--- src/rtl/ddfs_env_adsr.sv ---
// ADSR envelope sequencer feeding the DDFS amplitude-modulation input.
// A 32-bit accumulator (0x8000_0000 = 1.0) is stepped on prescaled ticks; env is its Q2.14 view.
module ddfs_env_adsr #(
    parameter int TICK_DIV = 1
) (
    input  logic        clk,
    input  logic        reset,
    input  logic        note_on,
    input  logic        note_off,
    input  logic [31:0] attack_step,
    input  logic [31:0] decay_step,
    input  logic [31:0] sustain_level,
    input  logic [31:0] release_step,
    output logic [15:0] env,
    output logic [2:0]  state_o,
    output logic        busy,
    output logic        done
);

    localparam logic [2:0] IDLE    = 3'd0;
    localparam logic [2:0] ATTACK  = 3'd1;
    localparam logic [2:0] DECAY   = 3'd2;
    localparam logic [2:0] SUSTAIN = 3'd3;
    localparam logic [2:0] RELEASE = 3'd4;

    localparam logic [31:0] ACC_MAX = 32'h8000_0000;

    localparam int PW = (TICK_DIV > 1) ? $clog2(TICK_DIV) : 1;
    localparam logic [PW-1:0] PRESC_LAST = PW'(TICK_DIV - 1);

    logic [PW-1:0] presc_reg;
    logic [31:0]   acc_reg;
    logic [31:0]   acc_next;
    logic [2:0]    state_reg;
    logic [2:0]    state_next;
    logic [2:0]    tick_state;
    logic          busy_reg;
    logic          done_reg;
    logic          done_next;
    logic          tick;

    logic [31:0]   sustain_clamped;
    logic [32:0]   attack_sum;
    logic [32:0]   decay_diff;
    logic          attack_hit;
    logic          decay_hit;
    logic          release_hit;

    // Free-running time base, deliberately untouched by note events
    assign tick = (presc_reg == PRESC_LAST);

    always_ff @(posedge clk or posedge reset) begin
        if (reset) begin
            presc_reg <= '0;
        end else if (tick) begin
            presc_reg <= '0;
        end else begin
            presc_reg <= presc_reg + 1'b1;
        end
    end

    assign sustain_clamped = (sustain_level > ACC_MAX) ? ACC_MAX : sustain_level;
    assign attack_sum      = {1'b0, acc_reg} + {1'b0, attack_step};
    assign decay_diff      = {1'b0, acc_reg} - {1'b0, decay_step};

    assign attack_hit  = (attack_step == 32'd0) || (attack_sum >= {1'b0, ACC_MAX});
    // A borrow out of the subtraction means the decay overshot below zero, hence below SL
    assign decay_hit   = (decay_step == 32'd0) || decay_diff[32] ||
                         (decay_diff[31:0] <= sustain_clamped);
    assign release_hit = (release_step == 32'd0) || (acc_reg <= release_step);

    // Tick actions: the accumulator always follows the state held before the edge
    always_comb begin
        acc_next   = acc_reg;
        tick_state = state_reg;
        if (tick) begin
            case (state_reg)
                ATTACK: begin
                    if (attack_hit) begin
                        acc_next   = ACC_MAX;
                        tick_state = DECAY;
                    end else begin
                        acc_next = attack_sum[31:0];
                    end
                end
                DECAY: begin
                    if (decay_hit) begin
                        acc_next   = sustain_clamped;
                        tick_state = SUSTAIN;
                    end else begin
                        acc_next = decay_diff[31:0];
                    end
                end
                SUSTAIN: begin
                    acc_next = sustain_clamped;
                end
                RELEASE: begin
                    if (release_hit) begin
                        acc_next   = 32'd0;
                        tick_state = IDLE;
                    end else begin
                        acc_next = acc_reg - release_step;
                    end
                end
                default: begin
                    acc_next = 32'd0;
                end
            endcase
        end
    end

    // Note events override whatever the tick would have done to the state
    always_comb begin
        state_next = tick_state;
        if (note_on) begin
            state_next = ATTACK;
        end else if (note_off && (state_reg == ATTACK || state_reg == DECAY ||
                                  state_reg == SUSTAIN)) begin
            state_next = RELEASE;
        end
    end

    assign done_next = (state_reg == RELEASE) && (state_next == IDLE);

    always_ff @(posedge clk or posedge reset) begin
        if (reset) begin
            acc_reg   <= 32'd0;
            state_reg <= IDLE;
            busy_reg  <= 1'b0;
            done_reg  <= 1'b0;
        end else begin
            acc_reg   <= acc_next;
            state_reg <= state_next;
            busy_reg  <= (state_next != IDLE);
            done_reg  <= done_next;
        end
    end

    assign env     = {1'b0, acc_reg[31:17]};
    assign state_o = state_reg;
    assign busy    = busy_reg;
    assign done    = done_reg;

endmodule
--- config.mk ---
export PLATFORM = ihp-sg13g2
export DESIGN_NAME = ddfs_env_adsr
export DESIGN_NICKNAME = d
export VERILOG_FILES = /design/src/rtl/ddfs_env_adsr.sv
export SDC_FILE = /design/constraint.sdc
export NUM_CORES = 1
export LEC_CHECK = 0
export BUFFER_PORTS_ARGS = -buffer_cell sg13g2_buf_2
export CAP_MARGIN = 30
export CORE_ASPECT_RATIO = 1.1
export CORE_MARGIN = 20
export CORE_UTILIZATION = 46
export DETAILED_ROUTE_END_ITERATION = 12
export SYNTH_ARGS = -nofsm -noshare
export SYNTH_HDL_FRONTEND = slang
export SYNTH_SLANG_ARGS = --single-unit
--- constraint.sdc ---
create_clock -name clk -period 3.1 [get_ports clk]
set_input_delay 0.31 -clock clk [delete_from_list [all_inputs] [get_ports clk]]
set_output_delay 0.31 -clock clk [all_outputs]
set_load 0.02 [all_outputs]
Word level (Yosys, flattened, before mapping):

Cells that the tools add are included.

* word-level logic and storage cells: 43
* output and inout port bits: 21
* flip-flop bits (word level): 38

* mux-type cells: 13
* magnitude comparators: 4
* eq/ne operators: 4
* reductions and logical operators: 13
* add/subtract/negate cells: 4

Operator list (number)
* 2-to-1 mux 32 bit: 4
* one-hot mux 32 bit (4 select lines): 1
* logical NOT 32 bit: 3
* less-or-equal comparator 32 bit: 2
* adder 32 x 32 -> 33 bit: 1
* greater-or-equal comparator 33 x 32 -> 1 bit (second input constant): 1
* subtractor 32 x 32 -> 33 bit: 1
* greater-than comparator 32 bit (second input constant): 1
* subtractor 32 bit: 1
* 2-to-1 mux 3 bit: 6
* one-hot mux 3 bit (3 select lines): 1
* == test 3 x 2 -> 1 bit (second input constant): 2
* logical OR 1 bit: 6
* == test 3 x 1 -> 1 bit (second input constant): 1
* == test 3 bit (second input constant): 1
* logical NOT 3 bit: 1
* nonzero test 3 bit: 1
* logical AND 1 bit: 2
* adder 1 bit (second input constant): 1
* 2-to-1 mux 1 bit: 1

Longest topological paths before layout:

Gate-level depths: netlist (run 1).

* depth in word-level cells: 11
* depth in mapped cells: 24
* gate-level depth less buffers: 16

Worst setup path after synthesis (run 1):

Ideal clock, no wire load.

* kind: input to register
* start: in decay_step[8]
* end: reg acc_reg[11]
* arrival time: 2.726 ns
* stages on the path: 23
* library setup time: 0.126 ns
* required time: 2.974 ns
* path slack: 0.248 ns
* cells stage by stage: buf_4 xor2_1 or3_1 buf_4 nor2_2 nand3_1 buf_2 a21o_1 a221oi_1 xor2_1 a21oi_1 a221oi_1 or2_1 a221oi_1 or4_1 a221oi_1 buf_4 o21ai_1 buf_4 nand2b_2 buf_8 buf_16 o21ai_1

* word-level cells in the longest chain between the ends: 5
* elaborated cells between the ends (all ways): 7

Ends and longest elaborated chain
* start: declaration: line 11 `input logic [31:0] decay_step,`
* subtractor 32 x 32 -> 33 bit or logical NOT 32 bit (tied branches): line 64, 68
* less-or-equal comparator 32 bit or logical OR 1 bit (tied branches): line 69, 68
* logical OR 1 bit: line 68 `assign decay_hit = (decay_step == 32'd0) || decay_diff[32] ||`
* 2-to-1 mux 32 bit (*): line 87 `if (decay_hit) begin`
* one-hot mux 32 bit (4 select lines) (*): line 77 `case (state_reg)`
* end signal: assignment: line 132 `acc_reg <= acc_next;`
* end: declaration: line 32 `logic [31:0] acc_reg;`

Mark *: on every way between the ends. The rest lies on a longest branch, timed or not.
A chain may end at the register's enable or synchronous reset.

Worst setup path in the final report (run 1):

* start: in decay_step[1]
* end: reg acc_reg[10]

The elaborated chain is that of the path after synthesis.

==> results of run 1 <==
==> worst max-delay path, delay by kind of cell <==
kind | cells | cell delay [ns]
compound gates | 7 | 0.93
xor+xnor | 1 | 0.21
buf+inv | 8 | 0.80
simple gates | 7 | 1.00
==> timing repair <==
| action | CTS | global route |
|---|---|---|
| hold buffers | 0 | 0 |
| resized for setup | 0 | 67 |
| pin swaps | 5 | 47 |
| endpoints found under the setup margin | 19 | 34 |
| setup buffers | 4 | 48 |
==> synth_stat cells, types with 2 or more instances <==
library cell	count	area [um^2]
xor2_1	62	900
or4_1	5	72.6
a21oi_1	109	989
or2_1	17	154
or2_2	6	65.3
inv_1	96	523
xnor2_1	125	1810
nor2b_2	2	25.4
nor2b_1	46	417
a21oi_2	4	58.1
buf_16	2	90.7
buf_4	36	523
nor2_1	133	965
inv_2	2	14.5
a22oi_1	41	445
nor3_1	29	263
nor4_1	43	468
buf_2	38	345
nand2b_1	63	572
mux2_1	8	145
a221oi_1	55	798
nand3_1	61	553
dfrbpq_1	37	1810
nand3b_1	15	191
nand2b_2	4	58.1
buf_8	21	495
and3_2	2	25.4
nand4_1	34	370
or3_1	9	114
and4_1	3	43.5
and3_1	17	216
o21ai_1	169	1530
and2_1	39	354
buf_1	125	907
nor2_2	4	43.5
a21o_1	26	330
nor4_2	3	65.3
nand2_1	126	914
==> per-layer routing <==
layer | share of wire | GRT usage | vias to the layer above
Metal5 | 0.0029 | 0.00118 | -
Metal4 | 0.077 | 0.00992 | 14
Metal3 | 0.45 | 0.202 | 553
Metal2 | 0.47 | 0.290 | 5666
Metal1 | - | - | 5937
==> metrics by stage <==
step,setup TNS [ns],area [um^2],util,setup WS (ns)
after floorplan,0,17800,-,0.248
after global placement,-1.38,18700,0.499,-0.114
after detailed placement,-2.74,18700,0.499,-0.141
after CTS,0,19000,0.506,0.0108
after global routing,-3.88,19700,0.525,-0.164
final,-1.55,19700,0.525,-0.0906
==> final timing paths <==
check / from / endpoint / cells past startpoint
worst max-delay path: decay_step[1] / acc_reg[10] / 23
worst min-delay path: note_on / state_o[2] / 2
worst max register to register: acc_reg[2] / acc_reg[10] / 21
worst min register to register: state_o[0] / state_o[0] / 2
max in group asynchronous: reset / acc_reg[12] / 4
min in group asynchronous: reset / acc_reg[0] / 2
==> logic make-up (layout without fill, tap and decap cells) <==
logic type	after synthesis	in the layout	share of synthesized area
compound gates	404	404	0.233
other cells	1	1	0.000408
flops	37	37	0.102
buf+inv	321	542	0.163
simple gates	664	664	0.337
mux	10	10	0.0114
xor+xnor	187	187	0.153
==> cell type report <==
type	instances	area [um^2]	area share
clock buffer	9	212	0.0108
timing repair buffer	431	3890	0.197
tie	1	7.26	0.000368
inverter	99	553	0.0281
multi-input combinational	1265	13200	0.669
sequential	37	1840	0.0934
clock inverter	3	16.3	0.000829
==> power breakdown <==
part / internal, mW / total (mW) / switching, mW
Clock: 0.217 / 0.385 / 0.167
Combinational: 0.960 / 2.28 / 1.32
Sequential: 0.761 / 0.848 / 0.0866
Total: 1.94 / 3.51 / 1.57
==> results.json, run 1 <==
{
  "outcome": "finished with violations",
  "failed_checks": "negative setup slack",
  "path_cells": "buf_2 -> buf_2 -> nand3b_1 -> nand3_1 -> nand4_1 -> buf_2 -> nand3_1 -> buf_1 -> a21o_1 -> a221oi_1 -> xor2_1 -> inv_1 -> a221oi_1 -> or2_1 -> a221oi_1 -> or4_1 -> a221oi_1 -> buf_2 -> o21ai_1 -> nand2b_2 -> buf_8 -> buf_1 -> o21ai_1",
  "grt_first_pass_wirelength_mm": 78.7,
  "slowest_delay_ns": 0.23,
  "rsz0062_at_grt": "true",
  "overflow": 0,
  "dp_hpwl_mm": 46.9,
  "routed_wl_mm": 54.9,
  "yosysSeqAreaShare": 0.102,
  "port_buffers": 151,
  "yosysUniqueCellTypes": 45,
  "synth_area_mm2": 0.0178,
  "io_pins": 153,
  "cts_root_buffer": "buf_8",
  "stdcell_count": 1845,
  "clk_pin_slew_worst_paths_ns": 0.03,
  "grt_max_degree": 9,
  "cts_tree": "built",
  "r2r_slack_ns": -0.08,
  "wl_metal4_mm": 4.25,
  "synth_ff_type": "dfrbpq_1",
  "rows": 53,
  "fp.dieW_um": 228,
  "antenna_found_initial": 0,
  "syn_area_per_cell_um2": 11.0,
  "drive_gt1_frac": 0.158,
  "layout_commonest_cell": "buf_1",
  "cap_violations": 0,
  "drv_fanout": 0,
  "vdd_drop_max_v": 0.00483,
  "crit_arrival_ns": 3.24,
  "via_per_inst": 6.60,
  "die_h_um": 246,
  "drc": 0,
  "routedLengthmetal2_mm": 26.0,
  "critPathRequiredTime_ns": 3.15,
  "fmaxAchievable_mhz": 313,
  "layout_setup_ws_ns": -0.0906,
  "die_area_mm2": 0.0560,
  "place_inst": 1781,
  "wl_metal3_mm": 24.6,
  "min_path_type": "in2reg",
  "clkSinkCount": 37,
  "ys_warn_count": 1,
  "power_density_mw_per_mm2": 178,
  "num_antenna_cells": 0,
  "drt-pass1-iter-count": 5,
  "cts_buffers": 9,
  "finClkSkew_ns": 0.00604,
  "period_needed_ns": 3.19,
  "grt_usage": 0.123,
  "initial_core_util": 0.475,
  "dr.first_iter.drc_count": 1047,
  "finalPower_mw": 3.51,
  "synthCells": 1624,
  "crit_type": "in2reg",
  "ant_nets": 0,
  "hold_ws_ns": 0.283,
  "hold_viol_final": 0,
  "synthToLayoutAreaGrowth_pct": 10.7,
  "final_cell_mix": "buf_1 (217), buf_2 (182), o21ai_1 (169)",
  "slew-limit-headroom": 0.810,
  "first_global_vias": 11300,
  "core_area_mm2": 0.0375,
  "cp-end-kind": "flip-flop",
  "fin_crit_sh": 1.03,
  "setup_violations": 27,
  "start_kind": "primary input",
  "nets": 1976,
  "critPathSlowestCell": "or4_1",
  "syn-num-nets": 1756,
  "nWellTaps": 0,
  "largest_reg_flops": 32,
  "fillCellCount": 2427,
  "p_leak_nw": 1170,
  "wl_per_cell_um": 29.8,
  "crit_path_max_fanout": 5,
  "drv_slew": 0,
  "clockBufferDepth": 2,
  "routabilityCongestion": 0.542,
  "htreeDepth": 3,
  "insertion_delay_ns": 0.18,
  "worst_slew_pin_slew_ns": 0.476,
  "synth-seq-cells": 37,
  "via_count": 12200
}
Note: power is estimated with default switching activity, not from simulation.
==> run 2: changes to the inputs <==
--- a/config.mk
+++ b/config.mk
@@ -9,8 +9,9 @@
 export CAP_MARGIN = 30
 export CORE_ASPECT_RATIO = 1.1
 export CORE_MARGIN = 20
-export CORE_UTILIZATION = 46
+export CORE_UTILIZATION = 60
 export DETAILED_ROUTE_END_ITERATION = 12
+export PLACE_DENSITY = 0.81
 export SYNTH_ARGS = -nofsm -noshare
 export SYNTH_HDL_FRONTEND = slang
 export SYNTH_SLANG_ARGS = --single-unit
==> results.json, run 2 (synthesis results as in run 1) <==
{
  "worst_slew_pin_slew_ns": 0.451,
  "io_pins": 153,
  "drc": 0,
  "wl_metal4_mm": 6.37,
  "vdd_drop_max_v": 0.00576,
  "crit_type": "reg2reg",
  "grt_first_pass_wirelength_mm": 76.4,
  "antenna_found_initial": 0,
  "synthToLayoutAreaGrowth_pct": 7.25,
  "placed_area_mm2": 0.0182,
  "endpoint": "acc_reg[15]",
  "power_density_mw_per_mm2": 180,
  "drive_gt1_frac": 0.160,
  "combPwrFrac": 0.645,
  "failed_checks": "negative setup slack",
  "initial_core_util": 0.612,
  "core_area_mm2": 0.0291,
  "setup_violations": 12,
  "dp_hpwl_mm": 44.5,
  "overflow": 0,
  "die_h_um": 221,
  "reg2reg_depth": 19,
  "die_area_mm2": 0.0451,
  "period_needed_ns": 3.14,
  "hold_viol_final": 0,
  "p_sw_mw": 1.55,
  "layout_commonest_cell": "buf_2",
  "critPathRequiredTime_ns": 3.15,
  "nets": 1908,
  "switching_share": 0.451,
  "finClkSkew_ns": 0.00457,
  "p_leak_nw": 724,
  "crit_arrival_ns": 3.19,
  "routedLengthmetal2_mm": 24.0,
  "nWellTaps": 0,
  "routed_wl_mm": 52.5,
  "insertion_delay_ns": 0.18,
  "worstHoldStart": "note_on",
  "p_int_mw": 1.89,
  "setup_tns_ns": -0.136,
  "cp-end-kind": "flip-flop",
  "r2r-end": "acc_reg[15]",
  "fp.dieW_um": 204,
  "clk_pin_slew_worst_paths_ns": 0.03,
  "htreeDepth": 3,
  "clockBufferDepth": 2,
  "r2r_slack_ns": -0.04,
  "drv_fanout": 0,
  "layout_setup_ws_ns": -0.0431,
  "wl_metal3_mm": 22.0,
  "cts_root_buffer": "buf_8",
  "num_antenna_cells": 0,
  "cts_tree": "built",
  "cap_violations": 0,
  "cts_buffers": 9,
  "fmaxAchievable_mhz": 318,
  "routabilityCongestion": 0.544,
  "grt_max_degree": 9,
  "crit_path_max_fanout": 8,
  "start_kind": "flip-flop",
  "wl_per_cell_um": 29.5,
  "seq_power_share": 0.247,
  "rsz0062_at_grt": "true",
  "port_buffers": 151,
  "slew-limit-headroom": 0.820,
  "drv_slew": 0,
  "dr.first_iter.drc_count": 1161,
  "drt-pass1-iter-count": 5,
  "worstReg2RegStart": "acc_reg[6]",
  "cp-startpoint": "acc_reg[6]",
  "via_per_inst": 6.94,
  "largest_reg_flops": 32,
  "grt_usage": 0.147,
  "clkSinkCount": 37,
  "first_global_vias": 11100,
  "min_path_type": "in2reg",
  "final_cell_mix": "buf_2 (181), o21ai_1 (169), buf_1 (157)",
  "via_count": 12300,
  "outcome": "finished with violations",
  "ant_nets": 0,
  "final_area_mm2": 0.0191,
  "rows": 47,
  "pwr-share-clk": 0.108,
  "fin_crit_sh": 1.01
}
-- run 2: repair_timing --
action | in CTS | in global routing
hold buffers | 0 | 0
setup buffers | 9 | 48
endpoints found under the setup margin | 34 | 34
pin swaps | 6 | 67
gates cloned | 0 | 0
gates resized for setup | 5 | 57
-- run 2: per-layer routing --
metal   GRT usage  part of all wire  up-vias
Metal2      0.368              0.46     5604
Metal4     0.0160              0.12       17
Metal1          -                 -     5812
Metal5          0            0.0027        -
Metal3      0.223              0.42      901
-- run 2: worst min-delay path by stage --
stage,endpoint,cells after the start
global route,state_o[2],2
CTS,state_o[2],2
floorplan,state_o[2],1
global placement,state_o[0],2
detailed placement,state_o[0],2
finish,state_o[2],2
-- run 2: per-stage QoR --
stage	std cells	hold WS (ns)	setup slack, ns	power [mW]	utilization
5_1_grt	1777	0.270	-0.149	3.63	0.656
3_3_place_gp	1710	0.399	-0.0463	2.81	0.625
2_1_floorplan	1624	0.366	0.248	2.45	-
3_5_place_dp	1710	0.409	-0.214	2.88	0.625
4_1_cts	1731	0.265	0.00253	3.26	0.636
6_report	1777	0.286	-0.0431	3.44	0.656
-- run 2: layout make-up --
type,count,area (um^2)
multi-input combinational,1265,13200
timing repair buffer,363,3270
clock buffer,9,212
clock inverter,3,16.3
sequential,37,1840
inverter,99,555
fill,1624,9990
tie,1,7.26
-- run 2: power groups by stage --
stage / Clock (mW) / Combinational (mW) / Sequential, mW
floorplan: 0 / 1.67 / 0.783
global placement: 0 / 1.97 / 0.840
detailed placement: 0 / 2.03 / 0.842
CTS: 0.364 / 2.06 / 0.836
global route: 0.388 / 2.38 / 0.857
finish: 0.371 / 2.22 / 0.849
-- run 2: critical path: stages (launching register included) --
cell,delay (ns)
dfrbpq_2,0.23
nand2b_2,0.14
nand2_2,0.07
nor4_2,0.22
nand3_1,0.13
buf_4,0.12
a21o_1,0.12
a221oi_1,0.18
xor2_1,0.19
inv_1,0.06
a221oi_1,0.23
or2_1,0.13
a221oi_1,0.07
or4_1,0.18
a221oi_1,0.35
nor3_2,0.14
buf_2,0.12
buf_8,0.09
a221oi_1,0.18
o21ai_1,0.08
==> run 3: changes to the inputs <==
--- a/config.mk
+++ b/config.mk
@@ -11,6 +11,7 @@
 export CORE_MARGIN = 20
 export CORE_UTILIZATION = 60
 export DETAILED_ROUTE_END_ITERATION = 12
+export MAX_ROUTING_LAYER = Metal4
 export PLACE_DENSITY = 0.81
 export SYNTH_ARGS = -nofsm -noshare
 export SYNTH_HDL_FRONTEND = slang
==> results.json, run 3 (synthesis results as in run 1) <==
{
  "cts_hold_buf": 0,
  "via_count": 12300,
  "core_area_mm2": 0.0291,
  "final_area_mm2": 0.0191,
  "cp-startpoint": "acc_reg[6]",
  "reg2reg_depth": 19,
  "holdPathStages": 2,
  "worstReg2RegStart": "acc_reg[6]",
  "start_kind": "flip-flop",
  "critPathSlowestCell": "a221oi_1",
  "num_antenna_cells": 0,
  "via_per_inst": 6.93,
  "initial_core_util": 0.612,
  "slowest_delay_ns": 0.36,
  "cp-end-kind": "flip-flop",
  "die_area_mm2": 0.0451,
  "cts_tree": "built",
  "cts_root_buffer": "buf_8",
  "rows": 47,
  "placed_area_mm2": 0.0182,
  "drv_slew": 0,
  "cap_violations": 0,
  "antenna_found_initial": 0,
  "failed_checks": "negative setup slack",
  "routabilityCongestion": 0.678,
  "cpMostUsedCell": "a221oi_1",
  "r2r-end": "acc_reg[15]",
  "finalPower_mw": 3.44,
  "htreeDepth": 3,
  "r2r_slack_ns": -0.02,
  "overflow": 0,
  "nWellTaps": 0,
  "crit_path_max_fanout": 8,
  "rsz0062_at_grt": "true",
  "fin_crit_sh": 1.01,
  "dp_hpwl_mm": 44.5,
  "hold_ws_ns": 0.284,
  "cts_buffers": 9,
  "dr.first_iter.drc_count": 1160,
  "final_cell_mix": "buf_2 (181), o21ai_1 (169), buf_1 (157)",
  "die_h_um": 221,
  "min_path_type": "in2reg",
  "fmaxAchievable_mhz": 320,
  "first_global_vias": 11200,
  "drv_fanout": 0,
  "grt_max_degree": 9,
  "wl_per_cell_um": 29.5,
  "clockBufferDepth": 2,
  "layout_commonest_cell": "buf_2",
  "vdd_drop_max_v": 0.00579,
  "io_pins": 153,
  "routed_wl_mm": 52.4,
  "clk_pin_slew_worst_paths_ns": 0.03,
  "layout_setup_ws_ns": -0.0226,
  "largest_reg_flops": 32,
  "setup_violations": 5,
  "crit_arrival_ns": 3.18,
  "period_needed_ns": 3.12,
  "synthToLayoutAreaGrowth_pct": 7.24,
  "clkSinkCount": 37,
  "ant_nets": 0,
  "critPathRequiredTime_ns": 3.15,
  "drc": 0,
  "crit_type": "reg2reg",
  "min_to": "state_o[2]",
  "port_buffers": 151,
  "fp.dieW_um": 204,
  "grt_usage": 0.205,
  "setup_tns_ns": -0.0452,
  "grt_first_pass_wirelength_mm": 76.7,
  "finClkSkew_ns": 0.00453,
  "hold_viol_final": 0,
  "worst_slew_pin_slew_ns": 0.428,
  "fin_util": 0.656,
  "nets": 1908,
  "worstHoldStart": "note_on",
  "outcome": "finished with violations",
  "insertion_delay_ns": 0.18,
  "slew-limit-headroom": 0.829,
  "drt-pass1-iter-count": 5,
  "p_leak_nw": 724,
  "power_density_mw_per_mm2": 180,
  "path_cells": "nand2b_2 -> nand2_2 -> nor4_2 -> nand3_1 -> buf_4 -> a21o_1 -> a221oi_1 -> xor2_1 -> inv_1 -> a221oi_1 -> or2_1 -> a221oi_1 -> or4_1 -> a221oi_1 -> nor3_2 -> buf_2 -> buf_8 -> a221oi_1 -> o21ai_1",
  "drive_gt1_frac": 0.160
}
-- run 3: cell count changes in the layout (fill, tap and decap cells not counted) --
cell,before,now
inv_2,3,5
inv_1,97,96
inv_4,2,1
-- run 3: stage by stage --
step	cells	setup slack [ns]
4_1_cts	1731	0.00253
3_5_place_dp	1710	-0.214
2_1_floorplan	1624	0.248
3_3_place_gp	1710	-0.0463
5_1_grt	1777	-0.144
6_report	1777	-0.0226
-- run 3: how the worst max path moves through the flow --
stage                              to  cells past startpoint
after global routing      acc_reg[15]                     20
final                     acc_reg[15]                     19
after global placement           busy                     19
after floorplan           acc_reg[11]                     23
after detailed placement  acc_reg[15]                     18
after CTS                 acc_reg[15]                     18
-- run 3: power by group --
part,total [mW],switching (mW),internal [mW]
Sequential,0.847,0.0865,0.761
Combinational,2.22,1.31,0.909
Clock,0.372,0.156,0.216
Total,3.44,1.55,1.89
-- run 3: cell type report --
| cell class | count | area (um^2) |
|---|---|---|
| Fill cell | 1624 | 10000 |
| Multi-Input combinational cell | 1265 | 13200 |
| Timing Repair Buffer | 363 | 3270 |
| Clock buffer | 9 | 212 |
| Sequential cell | 37 | 1840 |
| Tie cell | 1 | 7.26 |
| Inverter | 99 | 553 |
| Clock inverter | 3 | 16.3 |
-- run 3: per-layer routing --
layer | up-vias | share of wire | track usage | routed length [um]
Metal2 | 5511 | 0.45 | 0.364 | 23300
Metal4 | 0 | 0.13 | 0.0211 | 7000
Metal3 | 995 | 0.42 | 0.223 | 22000
Metal1 | 5812 | - | - | -
Metal5 | - | 0 | - | 0
-- run 3: timing repair --
action	in CTS	in global routing
setup buffers	9	48
pin swaps	6	65
setup endpoints to repair	34	34
gates resized for setup	5	57
-- run 3: critical path: cells and delay by family, from the launching register on --
kind	cells	cell delay (ns)
buf+inv	4	0.39
flops	1	0.23
xor+xnor	1	0.19
compound gates	7	1.19
simple gates	7	1.01
